File: config.mk
export PLATFORM = ihp-sg13g2
export DESIGN_NAME = pipeline_hazard_ctrl
export DESIGN_NICKNAME = d
export VERILOG_FILES = /design/src/rtl/pipeline_hazard_ctrl_pkg.sv /design/src/rtl/pipeline_hazard_ctrl_sat_counter.sv /design/src/rtl/pipeline_hazard_ctrl.sv
export SDC_FILE = /design/constraint.sdc
export NUM_CORES = 1
export LEC_CHECK = 0
export CORE_UTILIZATION = 50
export CTS_CLUSTER_SIZE = 8
export DETAILED_ROUTE_END_ITERATION = 16
export DONT_BUFFER_PORTS = 1
export GPL_TIMING_DRIVEN = 1
export PLACE_DENSITY = 0.77
export SYNTH_ARGS = -nofsm -noshare
export SYNTH_HDL_FRONTEND = slang
export SYNTH_HIERARCHICAL = 1
export SYNTH_SLANG_ARGS = --single-unit
export TNS_END_PERCENT = 30
File: constraint.sdc
create_clock -name clk -period 2.15 [get_ports clk]
set_input_delay 0.1075 -clock clk [delete_from_list [all_inputs] [get_ports clk]]
set_output_delay 0.1075 -clock clk [all_outputs]
set_load 0.01 [all_outputs]
File: src/rtl/pipeline_hazard_ctrl_pkg.sv
// Shared types for the pipeline hazard controller: FSM states and the per-stage control bundle.
package pipeline_hazard_ctrl_pkg;

    typedef enum logic [1:0] {
        ST_RUN    = 2'd0,
        ST_BUBBLE = 2'd1,
        ST_FREEZE = 2'd2
    } state_e;

    typedef struct packed {
        logic pc_write;
        logic ifid_write;
        logic ifid_flush;
        logic idex_flush;
        logic idex_write;
        logic exmem_write;
        logic memwb_bubble;
    } ctrl_t;

    localparam ctrl_t CTRL_RUN    = '{pc_write: 1'b1, ifid_write: 1'b1, ifid_flush: 1'b0, idex_flush: 1'b0,
                                      idex_write: 1'b1, exmem_write: 1'b1, memwb_bubble: 1'b0};
    localparam ctrl_t CTRL_RESET  = '{pc_write: 1'b0, ifid_write: 1'b0, ifid_flush: 1'b1, idex_flush: 1'b1,
                                      idex_write: 1'b0, exmem_write: 1'b0, memwb_bubble: 1'b1};
    localparam ctrl_t CTRL_FREEZE = '{pc_write: 1'b0, ifid_write: 1'b0, ifid_flush: 1'b0, idex_flush: 1'b0,
                                      idex_write: 1'b0, exmem_write: 1'b0, memwb_bubble: 1'b1};
    localparam ctrl_t CTRL_BRANCH = '{pc_write: 1'b1, ifid_write: 1'b1, ifid_flush: 1'b1, idex_flush: 1'b1,
                                      idex_write: 1'b1, exmem_write: 1'b1, memwb_bubble: 1'b0};
    localparam ctrl_t CTRL_STALL  = '{pc_write: 1'b0, ifid_write: 1'b0, ifid_flush: 1'b0, idex_flush: 1'b1,
                                      idex_write: 1'b1, exmem_write: 1'b1, memwb_bubble: 1'b0};
    localparam ctrl_t CTRL_JUMP   = '{pc_write: 1'b1, ifid_write: 1'b1, ifid_flush: 1'b1, idex_flush: 1'b0,
                                      idex_write: 1'b1, exmem_write: 1'b1, memwb_bubble: 1'b0};

endpackage

File: src/rtl/pipeline_hazard_ctrl_sat_counter.sv
// Saturating up-counter: holds at all-ones instead of wrapping.
module pipeline_hazard_ctrl_sat_counter #(
    parameter int unsigned W = 32
) (
    input  logic         clk,
    input  logic         reset,
    input  logic         inc,
    output logic [W-1:0] count
);

    logic [W-1:0] count_q, count_d;

    always_comb begin
        count_d = count_q;
        if (inc && (count_q != {W{1'b1}})) begin
            count_d = count_q + W'(1);
        end
    end

    always_ff @(posedge clk) begin
        if (reset) begin
            count_q <= '0;
        end else begin
            count_q <= count_d;
        end
    end

    assign count = count_q;

endmodule

File: src/rtl/pipeline_hazard_ctrl.sv
// Pipeline stage write/flush/bubble control from stall, branch, jump and memory-busy events,
// with a one-bubble-per-load-use FSM, a freeze watchdog and saturating event counters.
module pipeline_hazard_ctrl
    import pipeline_hazard_ctrl_pkg::*;
#(
    parameter int unsigned CNT_W      = 32,
    parameter int unsigned FREEZE_MAX = 64
) (
    input  logic             clk,
    input  logic             reset,
    input  logic             stall_req,
    input  logic             ex_branch_taken,
    input  logic             id_jump,
    input  logic             mem_busy,
    output logic             pc_write,
    output logic             ifid_write,
    output logic             ifid_flush,
    output logic             idex_flush,
    output logic             idex_write,
    output logic             exmem_write,
    output logic             memwb_bubble,
    output logic             freeze_timeout,
    output logic [CNT_W-1:0] stall_cnt,
    output logic [CNT_W-1:0] flush_cnt,
    output logic [CNT_W-1:0] freeze_cnt
);

    localparam int unsigned RUN_W = $clog2(FREEZE_MAX + 1);
    localparam logic [RUN_W-1:0] RUN_MAX = RUN_W'(FREEZE_MAX);

    state_e           state_q, state_d;
    state_e           ret_q, ret_d;
    state_e           eff_state;
    logic [RUN_W-1:0] run_q, run_d;
    logic             timeout_q, timeout_d;
    logic             stall_inc, flush_inc, freeze_inc;
    ctrl_t            ctrl;

    // While frozen, the pipeline behaves as the state it froze in once memory releases.
    assign eff_state = (state_q == ST_FREEZE) ? ret_q : state_q;

    always_comb begin
        ctrl       = CTRL_RUN;
        state_d    = state_q;
        ret_d      = ret_q;
        run_d      = '0;
        timeout_d  = timeout_q;
        stall_inc  = 1'b0;
        flush_inc  = 1'b0;
        freeze_inc = 1'b0;
        if (reset) begin
            ctrl = CTRL_RESET;
        end else if (mem_busy) begin
            ctrl       = CTRL_FREEZE;
            state_d    = ST_FREEZE;
            ret_d      = eff_state;
            freeze_inc = 1'b1;
            run_d      = (run_q == RUN_MAX) ? run_q : run_q + RUN_W'(1);
            if (run_d == RUN_MAX) begin
                timeout_d = 1'b1;
            end
        end else begin
            state_d = ST_RUN;
            if (ex_branch_taken) begin
                ctrl      = CTRL_BRANCH;
                flush_inc = 1'b1;
            end else if (stall_req && (eff_state == ST_RUN)) begin
                ctrl      = CTRL_STALL;
                state_d   = ST_BUBBLE;
                stall_inc = 1'b1;
            end else if (id_jump) begin
                ctrl      = CTRL_JUMP;
                flush_inc = 1'b1;
            end
        end
    end

    always_ff @(posedge clk) begin
        if (reset) begin
            state_q   <= ST_RUN;
            ret_q     <= ST_RUN;
            run_q     <= '0;
            timeout_q <= 1'b0;
        end else begin
            state_q   <= state_d;
            ret_q     <= ret_d;
            run_q     <= run_d;
            timeout_q <= timeout_d;
        end
    end

    assign pc_write       = ctrl.pc_write;
    assign ifid_write     = ctrl.ifid_write;
    assign ifid_flush     = ctrl.ifid_flush;
    assign idex_flush     = ctrl.idex_flush;
    assign idex_write     = ctrl.idex_write;
    assign exmem_write    = ctrl.exmem_write;
    assign memwb_bubble   = ctrl.memwb_bubble;
    assign freeze_timeout = timeout_q;

    pipeline_hazard_ctrl_sat_counter #(.W(CNT_W)) u_stall_cnt (
        .clk(clk), .reset(reset), .inc(stall_inc), .count(stall_cnt)
    );

    pipeline_hazard_ctrl_sat_counter #(.W(CNT_W)) u_flush_cnt (
        .clk(clk), .reset(reset), .inc(flush_inc), .count(flush_cnt)
    );

    pipeline_hazard_ctrl_sat_counter #(.W(CNT_W)) u_freeze_cnt (
        .clk(clk), .reset(reset), .inc(freeze_inc), .count(freeze_cnt)
    );

endmodule

After elaboration in Yosys (flattened, before gate mapping)
Cells that the tools add are included.
{"block": "classes", "n_addsub": 4, "eq_ne": 6, "n_mux": 21, "bitwise_logic": 1, "reduce_logical": 8}
{"cell": "$add A32 B1 Y32 const B", "n": 3}
{"cell": "$ne A32 B32 Y1 const B", "n": 3}
{"cell": "$mux W7", "n": 5}
{"cell": "$eq A7 B7 Y1 const B", "n": 2}
{"cell": "$mux W1", "n": 13}
{"cell": "$add A7 B1 Y7 const B", "n": 1}
{"cell": "$mux W5", "n": 1}
{"cell": "$logic_and A1 B1 Y1", "n": 4}
{"cell": "$mux W2", "n": 2}
{"cell": "$reduce_or A3 Y1", "n": 1}
{"cell": "$eq A2 B2 Y1 const B", "n": 1}
{"cell": "$logic_not A2 Y1", "n": 1}
{"cell": "$reduce_and A2 Y1", "n": 1}
{"cell": "$reduce_or A2 Y1", "n": 1}
{"cell": "$not A1 Y1", "n": 1}
{"block": "word_totals", "regBits": 108, "inputBits": 6, "output_inout_bits": 104, "elab_cells": 48}

Longest topological paths before layout
Gate-level depths: netlist of the first run.
{"block": "logic_depth", "word_depth": 9, "depth_mapped": 11, "depth_no_buf": 9}

Modules after synthesis
Netlist of the first run, hierarchy kept.
{"mod": "pipeline_hazard_ctrl_sat_counter", "instances": 3, "cells_each": 193, "area_each_um2": 3169.8, "seq_area_each_um2": 1567.6}
{"mod": "pipeline_hazard_ctrl", "instances": 1, "cells_each": 66, "area_each_um2": 1077.7, "seq_area_each_um2": 587.9}

Least setup slack after synthesis of the first run
Ideal clock, no wire load.
{"block": "synth_path", "path_type": "reg2reg", "from": "reg ret_q[0]", "to": "reg u_stall_cnt.count_q[27] (netlist: u_stall_cnt/count[27])", "setup_ns": 0.127, "t_arrival_ns": 1.554, "required_ns": 2.023, "slack_ns": 0.469, "stages_incl_launch_ff": 11, "n_path_buf": 2, "synth_period_minus_slack_ns": 1.681, "cell_sequence": "dfrbpq_1 > o21ai_1 > nand3b_1 > nor3_1 > nand2_1 > nor4_2 > buf_4 > nand4_1 > buf_2 > or3_2 > a21oi_1"}
{"block": "synth_between", "elab_chain_cells": 8}
{"element": "start: declaration", "line": "pipeline_hazard_ctrl.sv:32", "text": "state_e ret_q, ret_d;"}
{"element": "start signal: assignment", "line": "pipeline_hazard_ctrl.sv:86", "text": "ret_q <= ret_d;"}
{"element": "$mux W2", "line": "pipeline_hazard_ctrl.sv:40", "text": "assign eff_state = (state_q == ST_FREEZE) ? ret_q : state_q;"}
{"element": "$logic_not A2 Y1", "line": "pipeline_hazard_ctrl.sv:67", "text": "end else if (stall_req && (eff_state == ST_RUN)) begin"}
{"element": "$logic_and A1 B1 Y1", "line": "pipeline_hazard_ctrl.sv:67"}
{"element": "$mux W1", "line": "pipeline_hazard_ctrl.sv:67"}
{"element": "$mux W1", "line": "pipeline_hazard_ctrl.sv:64", "text": "if (ex_branch_taken) begin"}
{"element": "$mux W1", "line": "pipeline_hazard_ctrl.sv:53", "text": "end else if (mem_busy) begin"}
{"element": "$mux W1", "line": "pipeline_hazard_ctrl.sv:51", "text": "if (reset) begin"}
{"element": "net stall_inc", "line": "pipeline_hazard_ctrl.sv:36", "text": "logic stall_inc, flush_inc, freeze_inc;"}
{"element": "$logic_and A1 B1 Y1", "line": "pipeline_hazard_ctrl_sat_counter.sv:15", "text": "if (inc && (count_q != {W{1'b1}})) begin"}
{"element": "end signal: assignment", "line": "pipeline_hazard_ctrl_sat_counter.sv:24", "text": "count_q <= count_d;"}
{"element": "end: declaration", "line": "pipeline_hazard_ctrl_sat_counter.sv:11", "text": "logic [W-1:0] count_q, count_d;"}
The timed path passes the listed nets, and every way through them passes these cells.
A chain may end at the register's enable or synchronous reset.

Final worst setup path of the first run
{"block": "layout_path", "from": "reg ret_q[0]", "to": "reg u_stall_cnt.count_q[11] (netlist: u_stall_cnt/count[11])"}
Same word-level chain as after synthesis.

==> results of run 1 <==
==> stage by stage <==
stage,instances,hold slack (ns)
after floorplan,749,0.160
after global placement,744,0.174
after detailed placement,744,0.176
after CTS,773,0.00465
after global routing,793,0.0253
final,793,0.0212
==> report_power, final <==
group | total, uW | switching [uW] | internal, uW
Sequential | 2740 | 8.37 | 2730
Combinational | 83.4 | 62.7 | 20.6
Clock | 1680 | 557 | 1120
Total | 4500 | 628 | 3870
==> layout make-up <==
type	count	area, sq um
fillers	1070	8530
flip-flops and latches	108	5290
multi-input cells	466	4790
tie cells	108	784
clock buffers	17	749
repair buffers	48	435
inverters	42	229
clock inverters	4	21.8
==> synthesized netlist by cell type, types with 10 or more instances <==
master,n
a21oi_1,46
a21oi_2,12
and2_1,18
and3_1,10
buf_1,15
dfrbpq_1,108
inv_1,42
nand2_1,42
nand3_1,34
nand4_1,37
nor2_1,54
nor3_1,24
o21ai_1,60
or3_1,15
or3_2,21
xnor2_1,19
xor2_1,17
==> logic make-up after synthesis <==
logic type / Yosys count / share of synthesized area
AOI/OAI and AO/OA: 125 / 0.117
DFF: 108 / 0.500
xor gates and xnor gates: 36 / 0.0494
other: 4 / 0.00274
and+or+nand+nor: 305 / 0.286
buffers and inverters: 67 / 0.0461
==> cell usage in the layout, fill, tap and decap left out <==
master and count:
and2_1 18, nor3_2 5, or3_1 15, nand2b_1 7, tiehi 108, nand4_1 37
dfrbpq_1 108, buf_4 2, o21ai_1 60, nand3b_1 5, buf_16 16, nor4_1 7
buf_8 1, dlygate4sd3_1 8, nor4_2 3, xor2_1 17, buf_1 38, nor3_1 23
nand3_1 34, nor2b_1 8, or2_1 7, inv_1 46, xnor2_1 19, and3_1 10
and4_1 3, and4_2 6, a22oi_1 1, a21oi_2 12, or3_2 21, nand2_1 42
a221oi_1 6, nor2_1 54, a21oi_1 46
==> what timing repair did <==
item                                    4_1_cts  5_1_grt
endpoints found under the setup margin        0       18
hold buffers                                  8        0
gates resized for setup                       0        1
hold endpoints to repair                     96        0
setup buffers                                 0        5
==> per-layer routing <==
layer,GRT usage,up-vias,part of all wire
Metal2,0.198,2285,0.55
Metal1,-,2544,-
Metal3,0.116,115,0.42
Metal5,0,-,0
Metal4,0.00261,0,0.028
==> worst max-delay path, stage by stage, from the launching register on <==
cell      delay [ns]
dfrbpq_1        0.18
o21ai_1         0.09
nand3b_1        0.21
nor3_2          0.17
nand2_1         0.19
nor4_2          0.29
o21ai_1         0.23
buf_1           0.18
or3_2           0.19
a21oi_1         0.08
==> registers in the layout, indices dropped and copies added, names as in the netlist <==
signal and count:
freeze_timeout 1, u_flush_cnt/count 32, u_freeze_cnt/count 32, ret_q 2
run_q 7, u_stall_cnt/count 32, state_q 2
==> worst paths after layout <==
kind                            startpoint               endpoint  slack [ns]  cells past startpoint
worst max register to register    ret_q[0]  u_stall_cnt/count[11]        0.20                      9
worst min-delay path                 reset   u_flush_cnt/count[2]        0.02                      3
worst max-delay path              ret_q[0]  u_stall_cnt/count[11]        0.20                      9
worst min register to register    ret_q[1]               ret_q[1]        0.31                      2
==> impl_metrics.yaml, run 1 <==
clock_tree:
  clk_transition_reported_paths_ns: 0.03
  worstSkewPairLatency_ns: 0.30
  htree_levels: 4
  numCtsBuffers: 17
  cts-root-buf: "buf_8"
  clockBufferDepth: 2
  cts_sinks: 108
  cts_tree: "built"
place:
  place_congestion: 0.500
  hpwl_microns: 13300
  dpl_worst_slack_ns: 0.103
  place_area_sq_um: 11200
  port_buffers: 0
global_route:
  grt-ovfl-total: 0
  grt_pass1_vias: 4551
  grt_usage: 0.0767
  grt_pass1_wl_microns: 29600
  grt_start_max_net_pins: 95
  antenna_found_initial: 0
setup_path:
  cp_max_fo: 7
  required_ns: 2.32
  crit_path_end_kind: "flip-flop"
  cp-start-kind: "flip-flop"
  worst-endpoint-arrival_ns: 2.12
  worstSetupPathType: "flip-flop to flip-flop"
sta:
  skew_ns: 0.00626
  finalHoldViolCount: 0
  worst_slack_ns: 0.199
  fin_crit_sh: 0.907
  setup_viol: 0
  finalSetupTns_ns: 0
  tightest_slew_ns: 0.330
  maxSlewViolCount: 0
  fmax_mhz: 513
  max-slew-margin-rel: 0.868
  drv_fanout: 1
  min_period_ns: 1.95
route:
  avgViaCountPerCell: 6.23
  routed-via-count: 4944
  metal4WireLength_microns: 528
  dr_wl_metal3_microns: 8030
  drt_iter0_drc: 278
  wl_per_cell_microns: 24.1
  wl_metal2_microns: 10500
  wl_microns: 19100
  drtPass1Iterations: 4
  drtAntennaViolNets: 0
  drc: 0
pwr:
  vdd_drop_max_mv: 6.65
  leakage_uw: 0.596
  finalPower_uw: 4500
  p_per_area_nw_per_um2: 366
floorplanning:
  taps: 0
  die_h_microns: 181
  pin_count: 110
  fp.dieArea_sq_um: 32600
  std_cell_rows: 38
  start_util: 0.508
  core_sq_um: 20800
  die_w_microns: 181
run:
  max_cap_viol_count: 0
yosys:
  synth_area_leaders: "dfrbpq_1, o21ai_1, a21oi_1"
  synth-seq-cells: 108
  avgSynthCellArea_sq_um: 16.4
  netlist_instances: 645
  yosysTopAreaCell: "dfrbpq_1"
  synth_top_flop_cell: "dfrbpq_1"
  synth_area_sq_um: 10600
  ys_types: 32
  synthDominantCellAreaShare: 0.500
  synth-seq-area-share: 0.500
  yosysWarnings: 6
finish:
  area.growth.synth_to_final_pct: 16.1
  layout.nets: 797
  fin_area_sq_um: 12300
  post-route-util: 0.591
  insertedDiodeCount: 0
  drive_gt1_frac: 0.0832
status:
  violations: "fanout limit"
  status: "finished, violations left"
min_path:
  hold_path_class: "input port to flip-flop"
No activity file was read; power rests on OpenSTA's default activity.
==> run 2: changes to the inputs <==
--- a/config.mk
+++ b/config.mk
@@ -6,11 +6,13 @@
 export NUM_CORES = 1
 export LEC_CHECK = 0
 export CORE_UTILIZATION = 50
+export CTS_BUF_LIST = sg13g2_buf_16
 export CTS_CLUSTER_SIZE = 8
 export DETAILED_ROUTE_END_ITERATION = 16
 export DONT_BUFFER_PORTS = 1
 export GPL_TIMING_DRIVEN = 1
 export PLACE_DENSITY = 0.77
+export SKIP_CTS_REPAIR_TIMING = 1
 export SYNTH_ARGS = -nofsm -noshare
 export SYNTH_HDL_FRONTEND = slang
 export SYNTH_HIERARCHICAL = 1
==> run 2 against run 1 <==
Clock-buffer cell count unchanged. Worst hold slack worse by 0.053 ns. Total power increased by 0.40%. Combinational power decreased by 12%. Flip-flop and latch count unchanged. Design area decreased by 1.1%. Via count decreased by 3.2%. The flow finishes with violations (hold timing, fanout limit). Clock skew grew 0.013 ns.
==> impl_metrics.yaml, run 2 (synthesized netlist as in run 1, its figures left out) <==
setup_path:
  worst-r2r-cell-count: 9
  r2r-end: "u_stall_cnt/count[11]"
  cp_slowest_cell: "nor4_2"
  crit_family: "simple AND/OR/NAND/NOR gates"
  reg2reg_slack_ns: 0.21
  cp-start-kind: "flip-flop"
  cpMostUsedCell: "o21ai_1"
  cp_num_cells: 9
  worstSetupPathType: "flip-flop to flip-flop"
  max_stage_delay_ns: 0.29
  cp.buffers_inverters: 1
  cp_max_fo: 7
  path_cells: "o21ai_1 > nand3b_1 > nor3_2 > nand2_1 > nor4_2 > o21ai_1 > buf_1 > or3_2 > a21oi_1"
  worst_r2r_startpoint: "ret_q[0]"
  worst-endpoint-arrival_ns: 2.03
  required_ns: 2.25
  crit_path_end_kind: "flip-flop"
clock_tree:
  cts-root-buf: "buf_16"
  worstSkewPairLatency_ns: 0.23
  clk_transition_reported_paths_ns: 0.03
  htree_levels: 4
  cts_sinks: 108
  clockBufferDepth: 2
  cts_tree: "built"
  numCtsBuffers: 17
floorplanning:
  start_util: 0.508
  die_w_microns: 181
  fp.dieArea_sq_um: 32600
  pin_count: 110
  taps: 0
  die_h_microns: 181
  core_sq_um: 20800
  std_cell_rows: 38
route:
  drtPass1Iterations: 4
  drt_iter0_drc: 260
  wl_per_cell_microns: 23.8
  drtAntennaViolNets: 0
  routed-via-count: 4784
  avgViaCountPerCell: 6.20
  drc: 0
  wl_microns: 18400
sta:
  fmax_mhz: 516
  fin_crit_sh: 0.901
  maxSlewViolCount: 0
  setup_viol: 0
  tightest_slew_ns: 0.637
  finalHoldViolCount: 18
  finalSetupTns_ns: 0
  rsz0062_at_grt: "false"
  drv_fanout: 3
  max-slew-margin-rel: 0.746
  hold_ws_ns: -0.0320
  min_period_ns: 1.94
  skew_ns: 0.0189
  worst_slack_ns: 0.213
global_route:
  grt_pass1_vias: 4464
  grt_usage: 0.0730
  grt_pass1_wl_microns: 28500
  antenna_found_initial: 0
  grt-ovfl-total: 0
  grt_start_max_net_pins: 107
min_path:
  hold_path_class: "input port to flip-flop"
  worstHoldPathCells: 1
  holdPathEnd: "u_flush_cnt/count[10]"
  hold_path_startpoint: "reset"
place:
  place_area_sq_um: 11200
  hpwl_microns: 13300
  port_buffers: 0
  place_congestion: 0.500
  dpl.cell_count: 744
  dpl_worst_slack_ns: 0.103
finish:
  fin_area_sq_um: 12200
  area.growth.synth_to_final_pct: 14.9
  layout_common_cells: "dfrbpq_1, tiehi, o21ai_1, nor2_1"
  drive_gt1_frac: 0.0855
  insertedDiodeCount: 0
  layout.nets: 776
  final_cells: 772
pwr:
  p_per_area_nw_per_um2: 371
  leakage_uw: 0.603
  vdd_drop_max_mv: 6.19
status:
  status: "finished, violations left"
  violations: "hold timing, fanout limit"
run:
  max_cap_viol_count: 0
==> run 2: cell count changes in the layout (fill, tap and decap cells not counted), sizes merged <==
cell         change
buf             -17
dlygate4sd3      -4
==> run 2: power by group <==
part | switching (uW) | internal (uW) | total [uW]
registers | 8.42 | 2730 | 2740
logic | 54.4 | 19.1 | 73.5
clock network | 556 | 1150 | 1700
total | 619 | 3900 | 4520
==> run 2: stage by stage <==
stage	total power, uW	util
3_5_place_dp	2810	0.539
3_3_place_gp	2810	0.539
2_1_floorplan	2820	-
4_1_cts	4530	0.577
5_1_grt	4640	0.584
6_report	4520	0.584
==> run 2: worst max-delay path by stage <==
stage	from	endpoint	slack, ns
after floorplan	ret_q[0]	u_stall_cnt/count[27]	0.47
after global placement	ret_q[0]	u_stall_cnt/count[27]	0.18
after detailed placement	ret_q[0]	u_stall_cnt/count[27]	0.10
after CTS	ret_q[0]	u_stall_cnt/count[27]	0.09
after global routing	ret_q[1]	u_flush_cnt/count[27]	0.03
final	ret_q[0]	u_stall_cnt/count[11]	0.21
==> run 2: final cells by class <==
class,count,area [sq um]
tie,108,784
inverter,42,229
multi-input combinational,466,4790
timing repair buffer,27,278
sequential,108,5290
fill,1077,8660
clock inverter,4,21.8
clock buffer,17,771
==> run 2: metal layers <==
layer	up-vias	share of wire	global-route usage	wire length, microns
Metal1	2500	-	-	-
Metal3	99	0.42	0.109	7770
Metal5	-	0.00049	0	9
Metal2	2181	0.56	0.192	10200
Metal4	4	0.020	0.000274	375
